File: src/rtl/uart_imem_loader.sv
// rtl/uart_imem_loader.sv - assembles little-endian UART bytes into 32-bit words and writes them to instruction memory
module uart_imem_loader #(
  parameter int          ADDR_W    = 8,
  parameter logic [31:0] TERM_WORD = 32'hFFFFFFFF,
  parameter int          TIMEOUT   = 50000
) (
  input  logic              clk,
  input  logic              rst,
  input  logic              load_en,
  input  logic              rx_valid,
  input  logic [7:0]        rx_data,
  input  logic              rx_break,
  output logic              imem_we,
  output logic [ADDR_W-1:0] imem_addr,
  output logic [31:0]       imem_wdata,
  output logic              write_done,
  output logic              cpu_rst,
  output logic [ADDR_W:0]   word_count,
  output logic              err_break,
  output logic              err_timeout
);

  localparam int TW = (TIMEOUT < 2) ? 1 : $clog2(TIMEOUT + 1);
  localparam logic [TW-1:0] TCNT_LAST = TW'(TIMEOUT - 1);

  typedef enum logic [2:0] {
    S_IDLE,
    S_COLLECT,
    S_WRITE,
    S_DONE,
    S_ERROR
  } state_t;

  state_t            state, state_nxt;
  logic [31:0]       word_q;
  logic [1:0]        byte_idx;
  logic [ADDR_W-1:0] wr_ptr;
  logic [ADDR_W:0]   count_q;
  logic [TW-1:0]     tcnt;
  logic              is_term;
  logic              mem_full;
  logic              do_write;

  assign is_term  = (word_q == TERM_WORD);
  assign mem_full = (wr_ptr == {ADDR_W{1'b1}});
  // Gated by rst so a WRITE interrupted by reset never reaches memory.
  assign do_write = (state == S_WRITE) && !is_term && !rst;

  always_comb begin
    state_nxt = state;
    case (state)
      S_IDLE:    if (load_en) state_nxt = S_COLLECT;
      S_COLLECT: begin
        if (rx_break)                          state_nxt = S_ERROR;
        else if (rx_valid && byte_idx == 2'd3) state_nxt = S_WRITE;
      end
      S_WRITE: begin
        if (rx_break)                 state_nxt = S_ERROR;
        else if (is_term || mem_full) state_nxt = S_DONE;
        else                          state_nxt = S_COLLECT;
      end
      S_DONE:  state_nxt = S_DONE;
      S_ERROR: state_nxt = S_ERROR;
      default: state_nxt = S_IDLE;
    endcase
  end

  always_ff @(posedge clk) begin
    if (rst) begin
      state       <= S_IDLE;
      word_q      <= '0;
      byte_idx    <= '0;
      wr_ptr      <= '0;
      count_q     <= '0;
      tcnt        <= '0;
      err_break   <= 1'b0;
      err_timeout <= 1'b0;
    end else begin
      state <= state_nxt;
      case (state)
        S_COLLECT: begin
          if (rx_break) begin
            byte_idx  <= '0;
            word_q    <= '0;
            tcnt      <= '0;
            err_break <= 1'b1;
          end else if (rx_valid) begin
            word_q[8*byte_idx +: 8] <= rx_data;
            byte_idx                <= byte_idx + 2'd1;
            tcnt                    <= '0;
          end else if (byte_idx != 2'd0) begin
            if (tcnt == TCNT_LAST) begin
              byte_idx    <= '0;
              word_q      <= '0;
              tcnt        <= '0;
              err_timeout <= 1'b1;
            end else begin
              tcnt <= tcnt + 1'b1;
            end
          end else begin
            tcnt <= '0;
          end
        end
        S_WRITE: begin
          tcnt <= '0;
          if (do_write) begin
            wr_ptr  <= wr_ptr + 1'b1;
            count_q <= count_q + 1'b1;
          end
          if (rx_break) begin
            err_break <= 1'b1;
          end else if (rx_valid && !is_term && !mem_full) begin
            // A byte landing during the write cycle starts the next word.
            word_q[7:0] <= rx_data;
            byte_idx    <= 2'd1;
          end
        end
        default: begin
          tcnt <= '0;
        end
      endcase
    end
  end

  assign imem_we    = do_write;
  assign imem_addr  = wr_ptr;
  assign imem_wdata = word_q;
  assign word_count = count_q;
  assign write_done = (state == S_DONE) && !rst;
  assign cpu_rst    = (state != S_DONE) || rst;

endmodule

File: config.mk
export PLATFORM = ihp-sg13g2
export DESIGN_NAME = uart_imem_loader
export DESIGN_NICKNAME = d
export VERILOG_FILES = /design/src/rtl/uart_imem_loader.sv
export SDC_FILE = /design/constraint.sdc
export NUM_CORES = 1
export LEC_CHECK = 0
export BUFFER_PORTS_ARGS = -buffer_cell sg13g2_buf_2
export CAP_MARGIN = 20
export CORE_MARGIN = 20
export CORE_UTILIZATION = 61
export DETAILED_ROUTE_END_ITERATION = 10
export PLACE_DENSITY = 0.88
export SYNTH_ARGS = -nofsm -noshare
export SYNTH_HDL_FRONTEND = slang
export SYNTH_SLANG_ARGS = --single-unit
File: constraint.sdc
create_clock -name clk -period 1.8 [get_ports clk]
set_input_delay 0.09 -clock clk [delete_from_list [all_inputs] [get_ports clk]]
set_output_delay 0.09 -clock clk [all_outputs]
set_load 0.02 [all_outputs]
File: ihp-sg13g2_excerpts/config.mk
# Excerpt of ihp-sg13g2/config.mk
# A value set with ?= is a default, which the design's own settings replace.
export DONT_USE_CELLS += \
sg13g2_lgcp_1 \
sg13g2_sighold \
sg13g2_slgcp_1 \
sg13g2_dfrbp_2
export MIN_ROUTING_LAYER    ?= Metal2
export MAX_ROUTING_LAYER    ?= Metal5
File: ihp-sg13g2_excerpts/tech.lef
# Excerpt of ihp-sg13g2/lef/sg13g2_tech.lef
LAYER Metal1
  TYPE ROUTING ;
  DIRECTION HORIZONTAL ;
  PITCH 0.42 ;
  WIDTH 0.16 ;
END Metal1
LAYER Metal2
  TYPE ROUTING ;
  DIRECTION VERTICAL ;
  PITCH 0.48 ;
  WIDTH 0.20 ;
END Metal2
LAYER Metal3
  TYPE ROUTING ;
  DIRECTION HORIZONTAL ;
  PITCH 0.42 ;
  WIDTH 0.20 ;
END Metal3
LAYER Metal4
  TYPE ROUTING ;
  DIRECTION VERTICAL ;
  PITCH 0.48 ;
  WIDTH 0.20 ;
END Metal4
LAYER Metal5
  TYPE ROUTING ;
  DIRECTION HORIZONTAL ;
  PITCH 0.42 ;
  WIDTH 0.20 ;
END Metal5
# Excerpt of ihp-sg13g2/lef/sg13g2_stdcell.lef
SITE CoreSite
  CLASS CORE ;
  SIZE 0.48 BY 3.78 ;
END CoreSite
File: ihp-sg13g2_excerpts/setRC.tcl
# Excerpt of ihp-sg13g2/setRC.tcl
# kohm/um and pF/um, for estimates until the routed wires are extracted.
set_layer_rc -layer Metal2 -resistance 2.53519E-03 -capacitance 1.69121E-04
set_layer_rc -layer Metal3 -resistance 1.54329E-03 -capacitance 1.82832E-04
set_layer_rc -layer Metal4 -resistance 6.31424E-04 -capacitance 1.66454E-04
set_layer_rc -layer Metal5 -resistance 6.84051E-04 -capacitance 8.57431E-05
set_wire_rc -signal -resistance 2.07259E-03 -capacitance 1.73072E-04
set_wire_rc -clock -resistance 2.48603E-03 -capacitance 1.44812E-04
File: ihp-sg13g2_excerpts/cells.lib
/* Parts of the Liberty data used for synthesis and timing (excerpt, values as in the source).
   Cells: for some kinds of gate, the type with the most total area after synthesis of run 1. It
   also covers part of the worst setup path after layout of run 1. Delay tables are given for some
   arcs of that path, cut to the rows and columns near its slews and loads. Everything else is left
   out. */
/* ihp-sg13g2/lib/sg13g2_stdcell_typ_1p20V_25C.lib */
library (sg13g2_stdcell_typ_1p20V_25C) {
  delay_model : table_lookup;
  capacitive_load_unit (1,pf);
  leakage_power_unit : "1pW";
  time_unit : "1ns";
  voltage_unit : "1V";
  nom_temperature : 25;
  nom_voltage : 1.2;
  operating_conditions (sg13g2_stdcell_typ_1p20V_25C) {
    process : 1;
    temperature : 25;
    voltage : 1.2;
  }
  lu_table_template (TIMING_DELAY_7x7ds1) {
    variable_1 : input_net_transition;
    variable_2 : total_output_net_capacitance;
  }
  cell (sg13g2_and2_1) {
    area : 9.072;
    pin (X) {
      direction : "output";
      function : "(A*B)";
      timing () {
        related_pin : "B";
        timing_sense : positive_unate;
        timing_type : combinational;
        cell_fall (TIMING_DELAY_7x7ds1) {
          index_1 ("0.0966, 0.174, 0.3294");
          index_2 ("0.001, 0.0234");
          values ( \
            "0.0973659, 0.155017", \
            "0.120862, 0.179861", \
            "0.154212, 0.216689" \
          );
        }
      }
    }
    pin (A) {
      direction : "input";
      capacitance : 0.00254256;
      rise_capacitance : 0.00254437;
      fall_capacitance : 0.00254074;
    }
    pin (B) {
      direction : "input";
      capacitance : 0.00253612;
      rise_capacitance : 0.0025895;
      fall_capacitance : 0.00248274;
    }
  }
  cell (sg13g2_buf_2) {
    area : 9.072;
    pin (X) {
      direction : "output";
      function : "A";
      timing () {
        related_pin : "A";
        timing_sense : positive_unate;
        timing_type : combinational;
        cell_fall (TIMING_DELAY_7x7ds1) {
          index_1 ("0.0186, 0.0966, 0.174");
          index_2 ("0.001, 0.0468");
          values ( \
            "0.0610477, 0.122568", \
            "0.0973287, 0.160149", \
            "0.121182, 0.185907" \
          );
        }
      }
    }
    pin (A) {
      direction : "input";
      capacitance : 0.00261926;
      rise_capacitance : 0.002663;
      fall_capacitance : 0.00257552;
    }
  }
  cell (sg13g2_dfrbpq_1) {
    area : 48.9888;
    cell_leakage_power : 510.516;
    pin (Q) {
      direction : "output";
      function : "IQ";
    }
    pin (CLK) {
      direction : "input";
      capacitance : 0.00276968;
      rise_capacitance : 0.00296935;
      fall_capacitance : 0.00253673;
    }
    pin (D) {
      direction : "input";
      capacitance : 0.00141962;
      rise_capacitance : 0.00140953;
      fall_capacitance : 0.00142972;
    }
    pin (RESET_B) {
      direction : "input";
      capacitance : 0.00508666;
      rise_capacitance : 0.00509659;
      fall_capacitance : 0.00507838;
    }
    ff (IQ,IQN) {
      clear : "RESET_B'";
      clocked_on : "CLK";
      next_state : "D";
    }
  }
  cell (sg13g2_nand4_1) {
    area : 10.8864;
    pin (Y) {
      direction : "output";
      function : "!(A*B*C*D)";
      timing () {
        related_pin : "C";
        timing_sense : negative_unate;
        timing_type : combinational;
        cell_fall (TIMING_DELAY_7x7ds1) {
          index_1 ("0.0186, 0.0966, 0.174");
          index_2 ("0.001, 0.0234");
          values ( \
            "0.0791897, 0.257114", \
            "0.10484, 0.287102", \
            "0.122763, 0.31317" \
          );
        }
      }
    }
    pin (A) {
      direction : "input";
      capacitance : 0.00287103;
      rise_capacitance : 0.00290247;
      fall_capacitance : 0.00283958;
    }
    pin (B) {
      direction : "input";
      capacitance : 0.00301034;
      rise_capacitance : 0.00310698;
      fall_capacitance : 0.00291369;
    }
    pin (C) {
      direction : "input";
      capacitance : 0.00302907;
      rise_capacitance : 0.00313842;
      fall_capacitance : 0.00291972;
    }
    pin (D) {
      direction : "input";
      capacitance : 0.00299934;
      rise_capacitance : 0.00312127;
      fall_capacitance : 0.00287742;
    }
  }
  cell (sg13g2_nor2_1) {
    area : 7.2576;
    cell_leakage_power : 82.9235;
    pin (Y) {
      direction : "output";
      function : "!(A+B)";
    }
    pin (A) {
      direction : "input";
      capacitance : 0.00304068;
      rise_capacitance : 0.00301218;
      fall_capacitance : 0.00306918;
    }
    pin (B) {
      direction : "input";
      capacitance : 0.00291906;
      rise_capacitance : 0.00299277;
      fall_capacitance : 0.00284534;
    }
  }
  cell (sg13g2_nor4_2) {
    area : 21.7728;
    pin (Y) {
      direction : "output";
      function : "!(A+B+C+D)";
      timing () {
        related_pin : "B";
        timing_sense : negative_unate;
        timing_type : combinational;
        cell_rise (TIMING_DELAY_7x7ds1) {
          index_1 ("0.0966, 0.174");
          index_2 ("0.001, 0.0468");
          values ( \
            "0.131772, 0.407908", \
            "0.148284, 0.429142" \
          );
        }
      }
    }
    pin (A) {
      direction : "input";
      capacitance : 0.00575888;
      rise_capacitance : 0.00569235;
      fall_capacitance : 0.0058254;
    }
    pin (B) {
      direction : "input";
      capacitance : 0.00571716;
      rise_capacitance : 0.00569981;
      fall_capacitance : 0.0057345;
    }
    pin (C) {
      direction : "input";
      capacitance : 0.00567206;
      rise_capacitance : 0.00570015;
      fall_capacitance : 0.00564397;
    }
    pin (D) {
      direction : "input";
      capacitance : 0.00553397;
      rise_capacitance : 0.00571868;
      fall_capacitance : 0.00534926;
    }
  }
  cell (sg13g2_o21ai_1) {
    area : 9.072;
    cell_leakage_power : 126.64;
    pin (Y) {
      direction : "output";
      function : "!((A1+A2)*B1)";
    }
    pin (A1) {
      direction : "input";
      capacitance : 0.00337155;
      rise_capacitance : 0.00346418;
      fall_capacitance : 0.00327892;
    }
    pin (A2) {
      direction : "input";
      capacitance : 0.0033406;
      rise_capacitance : 0.00352754;
      fall_capacitance : 0.00315366;
    }
    pin (B1) {
      direction : "input";
      capacitance : 0.00320963;
      rise_capacitance : 0.00329962;
      fall_capacitance : 0.00311964;
    }
  }
}
==> Yosys cells after proc, flatten, opt, wreduce, memory -nomap -nowiden <==
Index checks and enable logic that the tools add are counted.
{ "word_totals": {"register_bits": 72, "elab_cells": 80} }
{ "classes": {"bitwise": 4, "muxes": 21, "n_shift": 2, "addsub": 5, "n_eq_ne": 15, "n_reduce_logical": 24} }
{ "ops": {"columns": ["cell", "count"], "rows": [
  ["2-to-1 mux 32 bit", 4],
  ["negator 5 -> 34 bit", 1],
  ["variable shift 8 x 34 -> 32 bit, first input constant", 1],
  ["indexed part select 8 x 34 -> 32 bit", 1],
  ["bitwise mux 32 bit", 1],
  ["== test 32 bit, second input constant", 1],
  ["adder 16 x 1 -> 16 bit, second input constant", 1],
  ["== test 16 bit, second input constant", 1],
  ["2-to-1 mux 8 bit", 2],
  ["case mux 8 bit (2 select lines)", 1],
  ["case mux 3 bit (5 select lines)", 1],
  ["2-to-1 mux 2 bit", 7],
  ["2-to-1 mux 3 bit", 4],
  ["AND reduction 5 bit", 2],
  ["adder 9 x 1 -> 9 bit, second input constant", 1],
  ["adder 8 x 1 -> 8 bit, second input constant", 1],
  ["== test 8 bit, second input constant", 1],
  ["inequality test 4 bit, second input constant", 2],
  ["== test 3 x 2 -> 1 bit, second input constant", 2],
  ["logical AND 1 bit", 6],
  ["AND reduction 2 bit", 3],
  ["nonzero test 3 bit", 2],
  ["OR reduction 6 bit", 1],
  ["inequality test 2 bit, second input constant", 2],
  ["15 further kinds", 22]
]} }

==> Depth between registers and ports, before layout <==
Gate-level depths: netlist of run 1.
{ "logic_depth": {"depth_word": 7, "mapped_depth": 7, "depth_no_buf": 5} }

==> Least setup slack after synthesis of run 1 <==
No wires, ideal clock.
{ "synth_timing": {"path_kind": "register to register", "start": "reg word_q[30], in the netlist imem_wdata[30]", "end": "reg byte_idx[1]", "setup_time_ns": 0.130, "required_time_ns": 1.670, "arrival_ns": 1.144, "slack_ns": 0.527, "path_stages_with_launch": 7, "period_less_slack_ns": 1.273, "path_cell_list": "dfrbpq_1 -> nand4_1 -> nor4_2 -> a221oi_1 -> or3_1 -> buf_2 -> nor3_1"} }
{ "synth_between": {"elab_chain_len": 6} }
{ "synth_lines": {"columns": ["item", "line_no", "rtl"], "rows": [
  ["start, declared", "35", "logic [31:0] word_q;"],
  ["start signal, assigned by index", "88", "word_q[8*byte_idx +: 8] <= rx_data;"],
  ["== test 32 bit", "44", "assign is_term = (word_q == TERM_WORD);"],
  ["logical NOT 1 bit", "112", "end else if (rx_valid && !is_term && !mem_full) begin"],
  ["logical AND 1 bit (2 in a row)", "112", null],
  ["inequality test 2 x 1 -> 1 bit (no line)", null, null],
  ["AND reduction 5 bit (no line)", null, null],
  ["end signal, assigned", "89", "byte_idx <= byte_idx + 2'd1;"],
  ["end, declared", "36", "logic [1:0] byte_idx;"]
]} }
No other way between the ends.
A chain may end at the register's enable or synchronous reset.

==> Worst setup path in the final report of run 1 <==
{ "layout_timing": {"start": "reg word_q[26], in the netlist imem_wdata[26]", "end": "out imem_we"} }
{ "layout_between": {"elab_chain_len": 4} }
{ "layout_lines": {"columns": ["item", "line_no", "rtl"], "rows": [
  ["== test 32 bit", "44", null],
  ["logical NOT 1 bit", "47", "assign do_write = (state == S_WRITE) && !is_term && !rst;"],
  ["logical AND 1 bit (2 in a row)", "47", null],
  ["end, declared", "13", "output logic imem_we,"]
]} }
No other way between the ends.

==> The excerpt's cells in the synthesized netlist of run 1 <==
{ "synth_cell_usage": {"columns": ["cell", "count", "area_um2"], "rows": [
  ["dfrbpq_1", 72, 3527.2],
  ["nor2_1", 49, 355.6],
  ["o21ai_1", 30, 272.2],
  ["and2_1", 21, 190.5],
  ["nand4_1", 17, 185.1],
  ["buf_2", 5, 45.4],
  ["nor4_2", 2, 43.5],
  ["other types (27)", 201, 2184.1],
  ["total", 397, 6803.5]
]} }

==> Slew, load and delay along the final worst setup path of run 1 <==
Loads are pin plus wire capacitance. Wire resistance can move a delay away from a plain table lookup.
{ "layout_launch": {"path_kind": "register to output", "launch_clk_at_ns": 0.3289} }
{ "layout_path_arcs": {"columns": ["cell", "pins", "edge_in_out", "wire_delay_in_ns", "in_slew_ns", "fanout", "output_load_pF", "arc_delay_ns"], "rows": [
  ["dfrbpq_1", "CLK -> Q", "rise -> rise", 0.0000, 0.0327, 4, 0.0236, 0.2287],
  ["nand4_1", "C -> Y", "rise -> fall", 0.0003, 0.1016, 1, 0.0084, 0.1662],
  ["nor4_2", "B -> Y", "fall -> rise", 0.0001, 0.1325, 6, 0.0338, 0.3379],
  ["a21oi_2", "A1 -> Y", "rise -> fall", 0.0010, 0.3338, 8, 0.0424, 0.2552],
  ["and2_1", "B -> X", "fall -> fall", 0.0005, 0.2012, 1, 0.0065, 0.1414],
  ["buf_2", "A -> X", "fall -> fall", 0.0001, 0.0352, 1, 0.0235, 0.0989]
]} }
{ "layout_path_end": {"arrival_ns": 1.5595, "required_time_ns": 1.7100, "slack_ns": 0.1505} }

==> results of run 1 <==
-- where the power goes --
group	switching (µW)	total [µW]	internal, µW
logic	91.5	133	41.4
clock network	434	1120	682
registers	8.47	2190	2180
-- layout make-up --
cell class              count  area [µm²]  share of cell area, %
flip-flops and latches     72        3530                   41.6
multi-input cells         298        3070                   36.2
repair buffers             93         876                   10.3
tie cells                  72         523                   6.16
clock buffers              17         392                   4.62
clock inverters             8        43.5                  0.514
inverters                   8        43.5                  0.514
-- registers in the layout (all words and copies together) (netlist names) --
register     cells
word_count       9
byte_idx         2
tcnt            16
err_timeout      1
err_break        1
imem_addr        8
state            3
imem_wdata      32
-- cell families after synthesis --
group | share of synthesized area [%]
simple gates | 26.0
mux | 3.73
buf+inv | 2.91
flops | 51.8
xor+xnor | 4.05
compound gates | 11.4
other cells | 0.107
-- Yosys cell counts, types with 3 or more instances --
cell,count,share of area [%]
a21o_1,17,3.2
a221oi_1,5,1.1
o21ai_1,30,4.0
xor2_1,10,2.1
mux2_1,14,3.7
nor4_1,6,0.96
nand2b_1,6,0.80
and3_1,4,0.75
buf_2,5,0.67
a22oi_1,12,1.9
nand2_1,28,3.0
buf_1,11,1.2
nor3_1,3,0.40
a21oi_1,6,0.80
and2_1,21,2.8
or3_1,3,0.56
xnor2_1,9,1.9
or4_1,6,1.3
dfrbpq_1,72,52
nor2b_1,18,2.4
nand3_1,22,2.9
nand4_1,17,2.7
inv_1,8,0.64
nor2_1,49,5.2
-- through the flow --
stage          instance area, µm²  hold WS (ns)  util [%]  power, µW
2_1_floorplan                7320         0.191         -       2290
3_3_place_gp                 7890         0.275      73.6       2320
3_5_place_dp                 7890         0.290      73.6       2320
4_1_cts                      8480        0.0180      79.0       3440
5_1_grt                      8480       0.00980      79.0       3520
6_report                     8480        0.0184      79.0       3440
-- timing repair --
action / 4_1_cts / 5_1_grt
hold endpoints to repair: 11 / 0
setup buffers: 0 / 0
setup endpoints to repair: 0 / 0
hold buffers: 9 / 0
-- worst min-delay path, stage by stage --
cell	delay (ns)
buf_2	0.08
a22oi_1	0.09
nor2_1	0.04
-- placed cells by master, fill, tap and decap left out, types with 3 or more instances in the layout --
master         instances
dfrbpq_1              72
tiehi                 72
buf_2                 66
nor2_1                49
o21ai_1               30
nand2_1               28
nand3_1               22
and2_1                21
nor2b_1               18
buf_1                 18
nand4_1               17
a21o_1                17
inv_1                 16
buf_8                 16
mux2_1                14
a22oi_1               12
xor2_1                10
xnor2_1                9
dlygate4sd3_1          9
nand2b_1               6
a21oi_1                6
or4_1                  6
nor4_1                 6
a221oi_1               5
and3_1                 4
or3_1                  3
nor3_1                 3
-- routing by layer --
layer,track usage [%],vias up
Metal5,0,-
Metal3,12.7,121
Metal1,-,1716
Metal4,0.519,0
Metal2,25.4,1498
-- worst max path at each step --
stage | startpoint | to | slack [ns] | cells past startpoint
3_5_place_dp | tcnt[0]$_SDFF_PP0_ | imem_wdata[18]$_SDFFE_PP0P_ | 0.26 | 5
3_3_place_gp | imem_wdata[25]$_SDFFE_PP0P_ | imem_wdata[1]$_SDFFE_PP0P_ | 0.36 | 6
5_1_grt | imem_wdata[25]$_SDFFE_PP0P_ | imem_we | 0.03 | 5
4_1_cts | imem_wdata[26]$_SDFFE_PP0P_ | imem_we | 0.17 | 5
6_report | imem_wdata[26]$_SDFFE_PP0P_ | imem_we | 0.15 | 5
2_1_floorplan | imem_wdata[30]$_SDFFE_PP0P_ | byte_idx[1]$_SDFFE_PP0P_ | 0.53 | 6
==> metrics.yaml, run 1 <==
relSlewSlack_pct: 85.0
path_delay_family: "simple AND/OR/NAND/NOR gates"
worstSetupEndpointType: "output pin"
ios: 67
rsz0062_at_grt: "no"
tightest_slew_ns: 0.375
ys.flop_type: "dfrbpq_1"
cpPeakStageDelay_ns: 0.34
dpl.hpwl_um: 10500
final-max-slew-violation-count: 0
r2r_start: "imem_wdata[26]$_SDFFE_PP0P_"
instances_no_fill: 568
period_needed_ns: 1.65
cp-start-kind: "register"
worstPathCellList: "nand4_1 -> nor4_2 -> a21oi_2 -> and2_1 -> buf_2"
cap_viol_max_count: 0
clkTransAtPathRegs_ns: 0.03
clock_latency_ns: 0.33
hold_path_depth: 3
syn_area_um2: 6800
setup_viol_count_final: 0
ys_types: 34
clock_sinks: 72
setup_tns_ns: 0
drive_above_1_share_pct: 16.0
grt_pass1_vias: 3254
crit_arrival_ns: 1.56
finalWirelength_um: 14200
wl_metal2_um: 7920
clock_skew_ns: 0.00550
pre_cts_slack_ns: 0.257
clk_path_buf_depth: 2
num_tap_cells: 0
areaGrowthSynthToFinish_pct: 24.6
rows: 27
hp-start: "rx_break"
gp_congestion: 0.537
coreArea_um2: 10700
start_util_pct: 63.4
min_path_type: "primary input to register"
drc: 0
die_w_um: 146
cts_tree: "done"
syn_avg_cell_area_um2: 17.1
num_vias: 3335
power.density_nw_per_um2: 405
htreeDepth: 4
ys_seq_elements: 72
drv_fanout: 1
port_buffers: 66
dieHeight_um: 146
ys_seq_area_share_pct: 51.8
dr_wl_metal3_um: 5590
violations: "max-fanout violations"
crit_fanout: 8
yosysWarningCount: 1
dp.cells: 534
cp.required_ns: 1.71
hold_viol: 0
cts_made_buffers: 17
critPathKind: "register to output pin"
root_buffer: "buf_4"
route.detailed.wl_per_inst_um: 25.0
ant_nets: 0
grt_pass1_wl_um: 22200
post_cts_resized: 0
grt_max_degree: 17
die-area_um2: 21200
finalCritPeriodShare_pct: 91.6
via_per_inst: 5.87
fmax_mhz: 606
dr_wl_metal4_um: 708
grt.overflow.total: 0
ff2ff_path_depth: 6
highest_layer: "Metal4"
critPathBufInv: 1
fillCellCount: 423
whs_endpoint: "state[2]$_SDFFE_PP0P_"
antenna_found_initial: 0
cp_slowest_cell: "nor4_2"
r2r-end: "imem_addr[5]$_SDFFE_PP0P_"
leakage_uw: 0.194
status: "finished, violations left"
drt_iter0_drc: 279
irDropWorstVdd_uv: 4470
postLayoutSetupSlackWorst_ns: 0.150
diodes: 0
reg2reg_slack_ns: 0.23
firstDrtPassIters: 4
grtUsageTotal_pct: 9.25
synth_cells: 397
final_nets: 575
Note: power is estimated with default switching activity, not from simulation.
==> run 2, diff against run 1 <==
ABC_AREA = 1   (was default)
CORE_UTILIZATION = 60   (was 61)
SLEW_MARGIN = 20   (was default)
TNS_END_PERCENT = 5   (was default)
==> run 2 against run 1 <==
The flow still finishes with violations (max-fanout violations). Worst hold slack got worse by 0.0057 ns. First-iteration DRC count rose by 32%. Highest routed layer is now Metal5. Area after synthesis fell by 5.2%. Total power rose by 3.5%.
==> metrics.yaml, run 2 <==
r2r_start: "tcnt[12]$_SDFF_PP0_"
ys_types: 24  # -29%
via_per_inst: 5.68  # -3.2%
leakage_uw: 0.163  # -16%
synth_compound_area_share_pct: 9.42  # -2.0 points
drc: 0  # unchanged
rows: 26  # -3.7%
cp.required_ns: 2.00  # +0.29 ns
dpl.hpwl_um: 10400  # -0.41%
yosysWarningCount: 1  # unchanged
clk_path_buf_depth: 2  # unchanged
num_tap_cells: 0  # unchanged
postCtsSetupBuffers: 0  # unchanged
die_w_um: 144  # -1.3%
final_cell_mix: "nand2_1 (78), dfrbpq_1 (72), tiehi (72)"
port_buffers: 66  # unchanged
drt_iter0_drc: 367  # +32%
synthTopCellsByCount: "nand2_1 (78), dfrbpq_1 (72), a21oi_1 (48), inv_1 (47), nor2_1 (40)"
syn_avg_cell_area_um2: 15.3  # -11%
p_clk_share_pct: 31.7  # -0.8 points
synth_top_area_share_pct: 54.7  # +2.8 points
grt_max_degree: 17  # unchanged
cap_viol_max_count: 0  # unchanged
drv_fanout: 1  # unchanged
setup_viol_count_final: 0  # unchanged
whs_endpoint: "state[0]$_SDFFE_PP0P_"
setup_tns_ns: 0  # unchanged
dieHeight_um: 144  # -1.3%
crit_fanout: 6  # -2
grt.overflow.total: 0  # unchanged
synth_cells: 421  # +6.0%
relSlewSlack_pct: 83.5  # -1.6 points
violations: "max-fanout violations"
swShare_pct: 17.0  # +1.5 points
hp-start: "load_en"
period_needed_ns: 1.65  # -0.00177 ns
largest_reg_flops: 32  # unchanged
final-max-slew-violation-count: 0  # unchanged
gp_congestion: 0.488  # -9.2%
start_util_pct: 63.6  # +0.18 points
min_path_type: "primary input to register"
reg2reg_slack_ns: 0.15  # -0.08 ns
r2r-end: "imem_wdata[26]$_SDFFE_PP0P_"
power.density_nw_per_um2: 434  # +7.1%
areaGrowthSynthToFinish_pct: 27.0
seqPwrFrac_pct: 62.3  # -1.4 points
pwr-share-comb_pct: 6.1  # +2.2 points
clock_sinks: 72  # unchanged
coreArea_um2: 10100  # -5.5%
htreeDepth: 4  # unchanged
root_buffer: "buf_4"
irDropWorstVdd_uv: 3970  # -11%
finalWirelength_um: 13400  # -5.7%
synth_comb_area_leader: "simple AND/OR/NAND/NOR gates"
fmax_mhz: 607  # +0.11%
grt_pass1_wl_um: 20800  # -6.6%
ant_nets: 0  # unchanged
ys_seq_elements: 72  # unchanged
finalCritPeriodShare_pct: 91.5  # -0.098 points
p_switching_uw: 605  # +13%
crit_arrival_ns: 1.85  # +0.29 ns
tightest_slew_ns: 0.414  # +0.0394 ns
status: "finished, violations left"
route.detailed.wl_per_inst_um: 22.5  # -10%
rsz0062_at_grt: "no"
grtUsageTotal_pct: 9.12  # -0.13 points
clock_skew_ns: 0.00519  # -0.000309 ns
synth_xor_area_share_pct: 1.58  # -2.5 points
yosys.area_share.simple_pct: 28.0  # +2.1 points
hold_viol: 0  # unchanged
hold_path_depth: 3  # unchanged
mostFrequentLayoutCell: "nand2_1"
instances_no_fill: 596  # +4.9%
num_vias: 3387  # +1.6%
ys_seq_area_share_pct: 54.7  # +2.8 points
synth_largest_area_cell: "dfrbpq_1"
antenna_found_initial: 0  # unchanged
clkTransAtPathRegs_ns: 0.03  # about the same
total_power_uw: 3560  # +3.5%
ys.flop_type: "dfrbpq_1"
synthTopCellsByArea: "dfrbpq_1 (55%), nand2_1 (8.8%), a21oi_1 (6.8%)"
critPathKind: "register to register"
cp-start-kind: "register"
dp.cells: 561  # +5.1%
p_int_uw: 2950  # +1.7%
ff2ff_path_depth: 12  # +6
synth_most_common_cell: "nand2_1"
die-area_um2: 20600  # -2.6%
final_nets: 603  # +4.9%
clock_latency_ns: 0.33  # about the same
diodes: 0  # unchanged
firstDrtPassIters: 4  # unchanged
worstSetupEndpointType: "register"
syn_area_um2: 6450  # -5.2%
drive_above_1_share_pct: 17.1  # +1.1 points
cts_made_buffers: 17  # unchanged
cts_tree: "done"
ios: 67  # unchanged
synth_mux_area_share_pct: 0  # -3.7 points
grt_pass1_vias: 3295  # +1.3%
[run 2: changes by cell type in the layout (fill, tap and decap cells not counted), moves of 14 or more]
cell / change
nand2_1: +50
a21oi_1: +42
inv_1: +38
nor3_1: +31
and2_1: -20
a21o_1: -17
mux2_1: -14
[run 2: layout make-up]
class / instances / area [µm²]
flip-flops and latches: 72 / 3530
inverters: 49 / 283
clock buffers: 17 / 392
clock inverters: 8 / 43.5
tie cells: 72 / 523
fillers: 436 / 1950
repair buffers: 93 / 887
multi-input cells: 285 / 2540
[run 2: critical path, stage by stage (launching register included)]
cell	delay, ns
dfrbpq_1	0.18
inv_1	0.07
nand2_1	0.06
nor3_1	0.11
nand3b_1	0.13
nor3_2	0.12
nand2_1	0.09
nand2_1	0.06
nand2_2	0.09
buf_1	0.15
nor3_1	0.26
nand2_1	0.11
a21oi_1	0.09
[run 2: cells by family after synthesis]
| family | Yosys count |
|---|---|
| compound gates | 67 |
| xor+xnor | 7 |
| buf+inv | 63 |
| flops | 72 |
| other cells | 1 |
| simple gates | 211 |
[run 2: repair_timing]
action                                  4_1_cts  5_1_grt
endpoints found under the setup margin        0        6
hold buffers                                 10        0
hold endpoints to repair                     11        0
gates resized for setup                       0        3
[run 2: how the worst max path moves through the flow]
stage | slack [ns] | start | end
after floorplan | 0.48 | tcnt[2]$_SDFF_PP0_ | tcnt[15]$_SDFF_PP0_
after global placement | 0.21 | imem_wdata[10]$_SDFFE_PP0P_ | imem_wdata[0]$_SDFFE_PP0P_
after detailed placement | 0.16 | imem_wdata[10]$_SDFFE_PP0P_ | imem_wdata[0]$_SDFFE_PP0P_
after CTS | 0.13 | imem_wdata[10]$_SDFFE_PP0P_ | imem_wdata[0]$_SDFFE_PP0P_
after global routing | 0.001 | tcnt[12]$_SDFF_PP0_ | imem_wdata[26]$_SDFFE_PP0P_
final | 0.15 | tcnt[12]$_SDFF_PP0_ | imem_wdata[26]$_SDFFE_PP0P_
[run 2: power groups by stage]
| stage | registers, µW | logic (µW) | clock network (µW) |
|---|---|---|---|
| 6_report | 2210 | 216 | 1130 |
| 5_1_grt | 2210 | 241 | 1200 |
| 4_1_cts | 2210 | 209 | 1140 |
| 3_5_place_dp | 2240 | 195 | 0 |
| 3_3_place_gp | 2230 | 191 | 0 |
| 2_1_floorplan | 2240 | 132 | 0 |
[run 2: layer usage]
| layer | up-vias | share of wire, % | track usage (%) | routed length [µm] |
|---|---|---|---|---|
| Metal2 | 1492 | 55 | 24.9 | 7410 |
| Metal4 | 10 | 5.3 | 0 | 709 |
| Metal1 | 1721 | - | - | - |
| Metal5 | - | 0.20 | 0 | 27 |
| Metal3 | 164 | 39 | 13.0 | 5270 |
[run 2: through the flow]
stage | setup WS, ns | utilization (%) | hold slack (ns) | instance area (µm²)
6_report | 0.152 | 80.8 | 0.0127 | 8190
5_1_grt | 0.00135 | 80.8 | 0.0213 | 8190
4_1_cts | 0.129 | 80.6 | 0.000181 | 8170
3_5_place_dp | 0.157 | 74.7 | 0.276 | 7570
3_3_place_gp | 0.210 | 74.7 | 0.272 | 7570
2_1_floorplan | 0.475 | - | 0.203 | 6970
==> run 3, diff against run 2 <==
BUFFER_PORTS_ARGS = -buffer_cell sg13g2_buf_4   (was -buffer_cell sg13g2_buf_2)
==> run 3 against run 2 <==
The run still ends with max-fanout violations unresolved. Sequential power about the same. Critical path depth unchanged. Clock skew up 0.0055 ns. Setup slack better by 0.027 ns. Clock power about the same. Register-to-register slack better by 0.03 ns. First-iteration DRC count down 44%. Die area unchanged. Cell area up 4.6%. Total power up 0.33%. Wire length down 2.1%. Critical path type unchanged.
==> metrics.yaml, run 3 (synthesis results as in run 2) <==
cap_viol_max_count: 0  # unchanged
mostFrequentLayoutCell: "nand2_1"
violations: "max-fanout violations"
period_needed_ns: 1.62  # -0.0271 ns
design_area_um2: 8570  # +4.6%
grt.overflow.total: 0  # unchanged
htreeDepth: 4  # unchanged
coreArea_um2: 10100  # unchanged
irDropWorstVdd_uv: 4140  # +4.2%
cp.required_ns: 2.01  # about the same
final_core_util_pct: 84.5  # +3.7 points
crit_arrival_ns: 1.83  # -0.02 ns
critPathKind: "register to register"
seqCellArea_um2: 3530  # unchanged
drt_iter0_drc: 204  # -44%
tightest_slew_ns: 0.412  # -0.00203 ns
setup_tns_ns: 0  # unchanged
drive_above_1_share_pct: 16.9  # -0.20 points
via_per_inst: 5.61  # -1.3%
finalCritPeriodShare_pct: 90.0  # -1.5 points
grt_use_metal2_pct: 23.8  # -1.1 points
grt_pass1_wl_um: 20700  # -0.35%
final_nets: 604  # +0.17%
final_cell_mix: "nand2_1 (78), dfrbpq_1 (72), tiehi (72)"
rsz0062_at_grt: "no"
grt_busiest_layer: "Metal2"
num_vias: 3349  # -1.1%
cp-start-kind: "register"
antenna_found_initial: 0  # unchanged
min_path_type: "primary input to register"
dieHeight_um: 144  # unchanged
multi_input_area_um2: 2540  # unchanged
fillCellCount: 376  # -14%
drv_fanout: 1  # unchanged
relSlewSlack_pct: 83.6  # about the same
postLayoutSetupSlackWorst_ns: 0.179  # +0.0271 ns
grt_pass1_vias: 3277  # -0.55%
leakage_uw: 0.160  # -1.9%
route.detailed.wl_per_inst_um: 22.0  # -2.3%
clock_latency_ns: 0.34  # about the same
postCtsSetupBuffers: 0  # unchanged
hold_viol: 0  # unchanged
largest_reg_flops: 32  # unchanged
status: "finished, violations left"
grt_max_degree: 17  # unchanged
clkTransAtPathRegs_ns: 0.03  # about the same
crit_fanout: 6  # unchanged
firstDrtPassIters: 4  # unchanged
diodes: 0  # unchanged
finalWirelength_um: 13100  # -2.1%
metal4_usage_pct: 0  # unchanged
dpl.hpwl_um: 10100  # -2.9%
ios: 67  # unchanged
die-area_um2: 20600  # unchanged
cts_tree: "done"
clock_sinks: 72  # unchanged
drc: 0  # unchanged
worstSetupEndpointType: "register"
cts_made_buffers: 17  # unchanged
port_buffers: 66  # unchanged
fmax_mhz: 617  # +1.7%
use_metal3_pct: 13.6  # +0.56 points
setup_viol_count_final: 0  # unchanged
pre_cts_slack_ns: 0.192  # +0.0352 ns
num_tap_cells: 0  # unchanged
die_w_um: 144  # unchanged
root_buffer: "buf_4"
grtUsageTotal_pct: 9.05  # -0.075 points
final-max-slew-violation-count: 0  # unchanged
rows: 26  # unchanged
clock_skew_ns: 0.0107  # +0.00551 ns
power.density_nw_per_um2: 416  # -4.0%
ant_nets: 0  # unchanged
gp_congestion: 0.482  # -1.3%
start_util_pct: 63.6  # unchanged
placed_cell_area_um2: 7930  # +4.7%
areaGrowthSynthToFinish_pct: 32.8
clk_path_buf_depth: 2  # unchanged
[run 3: cell types whose count changed in the layout (fill, tap and decap cells not counted), sizes merged]
| cell | change |
|---|---|
| dlygate4sd3 | +1 |
[run 3: metrics by stage]
step / std cells / hold slack [ns] / total power [µW]
after detailed placement: 561 / 0.237 / 2440
after global placement: 561 / 0.234 / 2430
after CTS: 597 / 0.0261 / 3570
final: 597 / 0.0427 / 3570
after floorplan: 492 / 0.203 / 2370
after global routing: 597 / 0.0481 / 3670
[run 3: where the power goes]
group          switching [µW]  internal, µW  total (µW)
clock                     440           683        1120
combinational             147          82.5         230
sequential               16.0          2200        2210
total                     603          2960        3570
[run 3: layout make-up]
cell class	instances	share of cell area [%]
Clock buffer	17	4.58
Clock inverter	8	0.508
Inverter	49	3.28
Multi-Input combinational cell	285	29.6
Sequential cell	72	41.2
Tie cell	72	6.10
Timing Repair Buffer	94	14.7
[run 3: routing by layer]
layer	part of all wire (%)	routed length [µm]
Metal4	2.8	364
Metal3	43	5580
Metal2	55	7180
Metal5	0	0
[run 3: critical path: stages (launching register included)]
cell	delay (ns)
dfrbpq_1	0.18
inv_1	0.07
nand2_1	0.06
nor3_1	0.11
nand3b_1	0.12
nor3_2	0.13
nand2_1	0.08
nand2_1	0.05
nand2_2	0.09
buf_1	0.14
nor3_1	0.25
nand2_1	0.14
a21oi_1	0.10
[run 3: final timing paths]
| kind | from | endpoint | slack, ns | cells after the start |
|---|---|---|---|---|
| max reg2reg | tcnt[12]$_SDFF_PP0_ | imem_wdata[8]$_SDFFE_PP0P_ | 0.18 | 12 |
| max | tcnt[12]$_SDFF_PP0_ | imem_wdata[8]$_SDFFE_PP0P_ | 0.18 | 12 |
| min | load_en | state[0]$_SDFFE_PP0P_ | 0.04 | 3 |
| min reg2reg | tcnt[0]$_SDFF_PP0_ | tcnt[0]$_SDFF_PP0_ | 0.28 | 1 |
[run 3: timing repair]
item,CTS,global route
endpoints found under the hold margin,13,0
endpoints found under the setup margin,0,5
hold buffers,11,0
gates resized for setup,0,3
